==> config.mk <==
export PLATFORM = ihp-sg13g2
export DESIGN_NAME = spi_slave_apb4_burst_plug
export DESIGN_NICKNAME = d
export VERILOG_FILES = /design/src/rtl/spi_slave_apb4_burst_plug.sv
export SDC_FILE = /design/constraint.sdc
export NUM_CORES = 1
export LEC_CHECK = 0
export ABC_AREA = 1
export BUFFER_PORTS_ARGS = -buffer_cell sg13g2_buf_2
export CORE_MARGIN = 30
export CORE_UTILIZATION = 30
export CTS_CLUSTER_DIAMETER = 40
export DETAILED_ROUTE_END_ITERATION = 12
export SYNTH_ARGS = -nofsm -noshare
export SYNTH_HDL_FRONTEND = slang
export SYNTH_SLANG_ARGS = --single-unit
==> constraint.sdc <==
create_clock -name pclk -period 4.85 [get_ports pclk]
set_input_delay 0.2425 -clock pclk [delete_from_list [all_inputs] [get_ports pclk]]
set_output_delay 0.2425 -clock pclk [all_outputs]
set_load 0.03 [all_outputs]
==> src/rtl/spi_slave_apb4_burst_plug.sv <==
// rtl/spi_slave_apb4_burst_plug.sv - SPI slave to APB4 master bridge with wrapping bursts and read prefetch FIFO
module spi_slave_apb4_burst_plug #(
    parameter int APB_ADDR_WIDTH = 32,
    parameter int APB_DATA_WIDTH = 32,
    parameter int RD_FIFO_DEPTH  = 4,
    parameter int TIMEOUT_CYCLES = 256,
    localparam int BYTES         = APB_DATA_WIDTH / 8
) (
    input  logic                      pclk,
    input  logic                      presetn,
    output logic                      psel,
    output logic                      penable,
    output logic [APB_ADDR_WIDTH-1:0] paddr,
    output logic                      pwrite,
    output logic [APB_DATA_WIDTH-1:0] pwdata,
    output logic [BYTES-1:0]          pstrb,
    input  logic [APB_DATA_WIDTH-1:0] prdata,
    input  logic                      pready,
    input  logic                      pslverr,
    input  logic [APB_ADDR_WIDTH-1:0] rxtx_addr,
    input  logic                      rxtx_addr_valid,
    input  logic                      start_tx,
    input  logic                      cs,
    output logic [APB_DATA_WIDTH-1:0] tx_data,
    output logic                      tx_valid,
    input  logic                      tx_ready,
    input  logic [APB_DATA_WIDTH-1:0] rx_data,
    input  logic [BYTES-1:0]          rx_strb,
    input  logic                      rx_valid,
    output logic                      rx_ready,
    input  logic [15:0]               wrap_length,
    output logic [1:0]                err_status,
    input  logic                      err_clear
);

    localparam logic [1:0] IDLE   = 2'd0;
    localparam logic [1:0] SETUP  = 2'd1;
    localparam logic [1:0] ACCESS = 2'd2;

    localparam int PTR_W = $clog2(RD_FIFO_DEPTH);
    localparam int TO_W  = (TIMEOUT_CYCLES > 1) ? $clog2(TIMEOUT_CYCLES) : 1;

    logic [1:0]                state;
    logic [APB_ADDR_WIDTH-1:0] base;
    logic [APB_ADDR_WIDTH-1:0] curr_addr;
    logic [15:0]               beat_cnt;
    logic [15:0]               wrap_len;
    logic                      rd_active;
    logic [TO_W-1:0]           acc_cnt;

    logic [APB_DATA_WIDTH-1:0] mem [RD_FIFO_DEPTH];
    logic [PTR_W-1:0]          wptr;
    logic [PTR_W-1:0]          rptr;
    logic [PTR_W:0]            count;

    logic                      wr_start;
    logic                      rd_start;
    logic                      rd_room;
    logic                      done_ok;
    logic                      timeout_hit;
    logic                      complete;
    logic                      push;
    logic                      pop;
    logic [APB_DATA_WIDTH-1:0] push_data;
    logic [15:0]               wrap_eff;

    assign wrap_eff = (wrap_length == 16'd0) ? 16'd1 : wrap_length;

    assign psel     = (state != IDLE);
    assign penable  = (state == ACCESS);
    assign paddr    = curr_addr;
    assign rx_ready = (state == IDLE) && !rd_active && !cs;
    assign tx_valid = (count != '0);
    assign tx_data  = tx_valid ? mem[rptr] : '0;

    // Only one transfer is ever outstanding and reads launch from IDLE,
    // so occupancy alone is the occupancy-plus-in-flight figure here.
    assign rd_room  = (count < (PTR_W+1)'(RD_FIFO_DEPTH));
    assign wr_start = rx_valid && rx_ready;
    assign rd_start = (state == IDLE) && !cs && !wr_start && (rd_active || start_tx) && rd_room;

    assign done_ok     = (state == ACCESS) && pready;
    assign timeout_hit = (TIMEOUT_CYCLES != 0) && (state == ACCESS) && !pready &&
                         (acc_cnt == TO_W'(TIMEOUT_CYCLES - 1));
    assign complete    = done_ok || timeout_hit;

    assign push      = complete && !pwrite && rd_active && !cs;
    assign pop       = tx_valid && tx_ready && !cs;
    assign push_data = timeout_hit ? '0 : prdata;

    always_ff @(posedge pclk or negedge presetn) begin
        if (!presetn) begin
            state     <= IDLE;
            base      <= '0;
            curr_addr <= '0;
            beat_cnt  <= '0;
            wrap_len  <= 16'd1;
            rd_active <= 1'b0;
            acc_cnt   <= '0;
            pwrite    <= 1'b0;
            pwdata    <= '0;
            pstrb     <= '0;
        end else begin
            case (state)
                IDLE: begin
                    if (rxtx_addr_valid) begin
                        base      <= rxtx_addr;
                        curr_addr <= rxtx_addr;
                        beat_cnt  <= '0;
                        wrap_len  <= wrap_eff;
                    end
                    if (start_tx && !cs && !wr_start && !rd_active) begin
                        rd_active <= 1'b1;
                        wrap_len  <= wrap_eff;
                    end
                    if (wr_start) begin
                        pwdata <= rx_data;
                        pstrb  <= rx_strb;
                        pwrite <= 1'b1;
                        state  <= SETUP;
                    end else if (rd_start) begin
                        pstrb  <= '0;
                        pwrite <= 1'b0;
                        state  <= SETUP;
                    end
                end
                SETUP: begin
                    acc_cnt <= '0;
                    state   <= ACCESS;
                end
                ACCESS: begin
                    if (complete) begin
                        state <= IDLE;
                        if (beat_cnt >= wrap_len - 16'd1) begin
                            beat_cnt  <= '0;
                            curr_addr <= base;
                        end else begin
                            beat_cnt  <= beat_cnt + 16'd1;
                            curr_addr <= curr_addr + APB_ADDR_WIDTH'(BYTES);
                        end
                    end else begin
                        acc_cnt <= acc_cnt + TO_W'(1);
                    end
                end
                default: state <= IDLE;
            endcase
            if (cs) begin
                rd_active <= 1'b0;
            end
        end
    end

    // A set in the same cycle as err_clear takes priority.
    always_ff @(posedge pclk or negedge presetn) begin
        if (!presetn) begin
            err_status <= 2'b00;
        end else begin
            err_status <= (err_status & ~{2{err_clear}}) | {timeout_hit, done_ok && pslverr};
        end
    end

    always_ff @(posedge pclk) begin
        if (push) begin
            mem[wptr] <= push_data;
        end
    end

    always_ff @(posedge pclk or negedge presetn) begin
        if (!presetn) begin
            wptr  <= '0;
            rptr  <= '0;
            count <= '0;
        end else if (cs) begin
            wptr  <= '0;
            rptr  <= '0;
            count <= '0;
        end else begin
            if (push) begin
                wptr <= wptr + PTR_W'(1);
            end
            if (pop) begin
                rptr <= rptr + PTR_W'(1);
            end
            case ({push, pop})
                2'b10:   count <= count + (PTR_W+1)'(1);
                2'b01:   count <= count - (PTR_W+1)'(1);
                default: count <= count;
            endcase
        end
    end

endmodule

==> flow_summary.yaml <==
floorplan:
  die_area_sq_mm: 0.121
  coreArea_sq_mm: 0.0826
  io_pins: 233
  rows: 76
  dieWidth_um: 348
  start_util_pct: 30.1
  die_h_um: 348
  nWellTaps: 0
timing:
  fin_setup_tns_ps: 0
  rsz0062_at_grt: "false"
  period_share_pct: 60.8
  drv_fanout: 1
  hold_viol_final: 0
  fmax_mhz: 339
  skew_ps: 6.88
  max-slew-margin-rel_pct: 68.2
  max_slew.worst_pin.slew_ps: 797
  slew_violations: 0
  setup_viol: 0
  fin_crit_ps: 2950
placement:
  dp_hpwl_um: 43200
  port_buffers: 232
  numPlacedInstances: 1883
  place_congestion: 0.581
min_path:
  hold_class: "in2reg"
  min_path_cells: 2
  min_to: "err_status[0]$_DFF_PN0_"
  hold_path.startpoint: "err_clear"
final_layout:
  finalNetCount: 2092
  fill_cells: 5048
  antenna_cells: 0
  layout.cells.non_filler: 2005
  drive_gt1_share_pct: 18.0
  syn_to_final_growth_pct: 30.9
synth:
  syn_avg_cell_area_sq_um: 16.9
  synth_seq_cells: 281
  seq_area_frac_synth_pct: 55.3
  synthTopCellsByArea: "dfrbpq_1, mux2_1, a21oi_1"
  netlist_top_cells_count: "dfrbpq_1, a21oi_1, o21ai_1"
  synth.largest_area_cell: "dfrbpq_1"
  synth_cell_types: 31
  synth_cells: 1470
  syn-cell-area_sq_mm: 0.0249
  synth_top_flop_cell: "dfrbpq_1"
  yosysWarnings: 1
  yosysTopAreaCellShare_pct: 55.3
  synth.most_common_cell: "dfrbpq_1"
status:
  violations: "fanout limit"
  outcome: "complete, but fails checks"
worst_setup_path:
  reg2reg_slack_ps: 1900
  path_max_fanout: 5
  end_kind: "register"
  worstSetupPathType: "reg2reg"
  cp_slowest_stage_delay_ps: 290
  cp_slowest_cell: "nand4_1"
  ff2ff_path_depth: 16
  crit_required_ps: 5040
  critPathMostFrequentCell: "nor3_2"
  r2r-start: "paddr[2]$_DFFE_PN0P_"
  start_kind: "register"
  cp_top_family: "simple AND/OR/NAND/NOR gates"
  timing.rr.end: "paddr[28]$_DFFE_PN0P_"
  crit_arrival_ps: 3140
  timing.critical_path.cells: "nand2_2, nor3_2, nand4_1, nor3_2, nand4_1, nor3_2, nand4_1, nor3_2, nand4_1, nor3_2, nand3_1, nand2_1, nand2_1, nand2_1, nand2_1, a21oi_2"
  crit_buf_inv: 0
global_route:
  grt_overflow: 0
  grt_pass1_vias: 11702
  antenna_found_initial: 0
  grt_usage_pct: 5.81
  grt_pass1_wl_um: 81900
  grt_max_degree: 17
pwr:
  p_leak_nw: 3360
  p_per_area_mw_per_mm2: 316
  vdd_drop_max_v: 0.00424
drt:
  drt_iter0_drc: 511
  routedWlPerCell_um: 27.2
  metal2_length_um: 27500
  avgViaCountPerCell: 5.68
  routed_wl_um: 54600
  via_count: 11397
  drc_errors: 0
  metal4_length_um: 1040
  postRouteAntennaNets: 0
  first_pass_iters: 5
  metal3WireLength_um: 26000
cts:
  htreeDepth: 4
  cts_resized: 0
  numCtsBuffers: 81
  clockBufferDepth: 3
  cts.sink_count: 281
  cts_root_buf: "buf_16"
  cts_tree: "done"
  cts_setup_buffers: 0
  clk_transition_reported_paths_ps: 20
  holdBufCountCts: 0
  clkLatencyLatePin_ps: 310
job:
  maxCapViolCount: 0
-- sequential cells by signal, indices dropped and copies added (netlist names), 4 cells and up --
name and count:
mem 128, base 32, paddr 32, pwdata 32
beat_cnt 16, wrap_len 16, acc_cnt 8, pstrb 4
-- placed cells by master (no fill, tap or decap), types with 31 or more instances in the layout --
cell type,count
dfrbpq_1,281
buf_2,232
a21oi_1,181
o21ai_1,178
inv_1,174
nand2_1,161
buf_1,139
tiehi,128
mux2_1,125
buf_16,86
nor2_1,74
nor2b_1,38
nand2b_1,36
nor3_1,31
-- worst register-to-register path: cells and delay by family (launching register included) --
kind / cells / stage delay [ps]
AO/OA/AOI/OAI: 1 / 60
AND/OR/NAND/NOR: 15 / 2540
flip-flops: 1 / 220
-- cell families (layout without fill, tap and decap cells) --
logic type                Yosys count  in the layout  synth area share (%)
AOI/OAI and AO/OA                 391            391                  14.5
and+or+nand+nor                   390            390                  12.8
DFF                               281            281                  55.3
buffers and inverters             252            660                  6.43
muxes                             125            125                  9.11
xor gates and xnor gates           30             30                  1.75
other                               1            128                0.0292
-- per-stage QoR --
| step | power (mW) | worst slack, ps | hold WS [ps] | area, sq um | util [%] |
|---|---|---|---|---|---|
| global route | 10.7 | 1570 | 31.5 | 32600 | 39.4 |
| finish | 10.3 | 1900 | 75.4 | 32600 | 39.4 |
| floorplan | 5.74 | 2370 | 266 | 25800 | - |
| detailed placement | 6.57 | 1910 | 289 | 28200 | 34.2 |
| CTS | 10.4 | 1910 | 28.2 | 32600 | 39.4 |
| global placement | 6.53 | 2060 | 283 | 28200 | 34.2 |
-- metal layers --
layer / part of all wire [%] / global-route usage [%] / up-vias
Metal1: - / - / 6032
Metal5: 0.027 / 0 / -
Metal4: 1.9 / 0.0348 / 7
Metal2: 50 / 13.3 / 5148
Metal3: 48 / 10.2 / 210
-- final cells by class --
class | instances | area [sq um] | share of cell area, %
multi-input cells | 936 | 9510 | 29.2
tie cells | 128 | 929 | 2.85
clock buffers | 97 | 4160 | 12.8
repair buffers | 371 | 3110 | 9.56
inverters | 167 | 911 | 2.80
flip-flops and latches | 281 | 13800 | 42.2
clock inverters | 25 | 192 | 0.590
-- how the worst max path moves through the flow --
stage | startpoint | endpoint | slack (ps) | depth (start not counted)
2_1_floorplan | paddr[2]$_DFFE_PN0P_ | paddr[30]$_DFFE_PN0P_ | 2370 | 14
3_3_place_gp | wrap_len[1]$_DFFE_PN0P_ | paddr[2]$_DFFE_PN0P_ | 2060 | 25
3_5_place_dp | paddr[2]$_DFFE_PN0P_ | paddr[28]$_DFFE_PN0P_ | 1910 | 16
4_1_cts | paddr[2]$_DFFE_PN0P_ | paddr[28]$_DFFE_PN0P_ | 1910 | 16
5_1_grt | paddr[2]$_DFFE_PN0P_ | paddr[28]$_DFFE_PN0P_ | 1570 | 16
6_report | paddr[2]$_DFFE_PN0P_ | paddr[28]$_DFFE_PN0P_ | 1900 | 16
-- power by group --
part           switching [mW]  internal (mW)  total, mW
Clock                    1.00           2.76       3.77
Sequential              0.268           4.02       4.29
Combinational            1.37          0.862       2.23
Note: power is estimated with default switching activity, not from simulation.
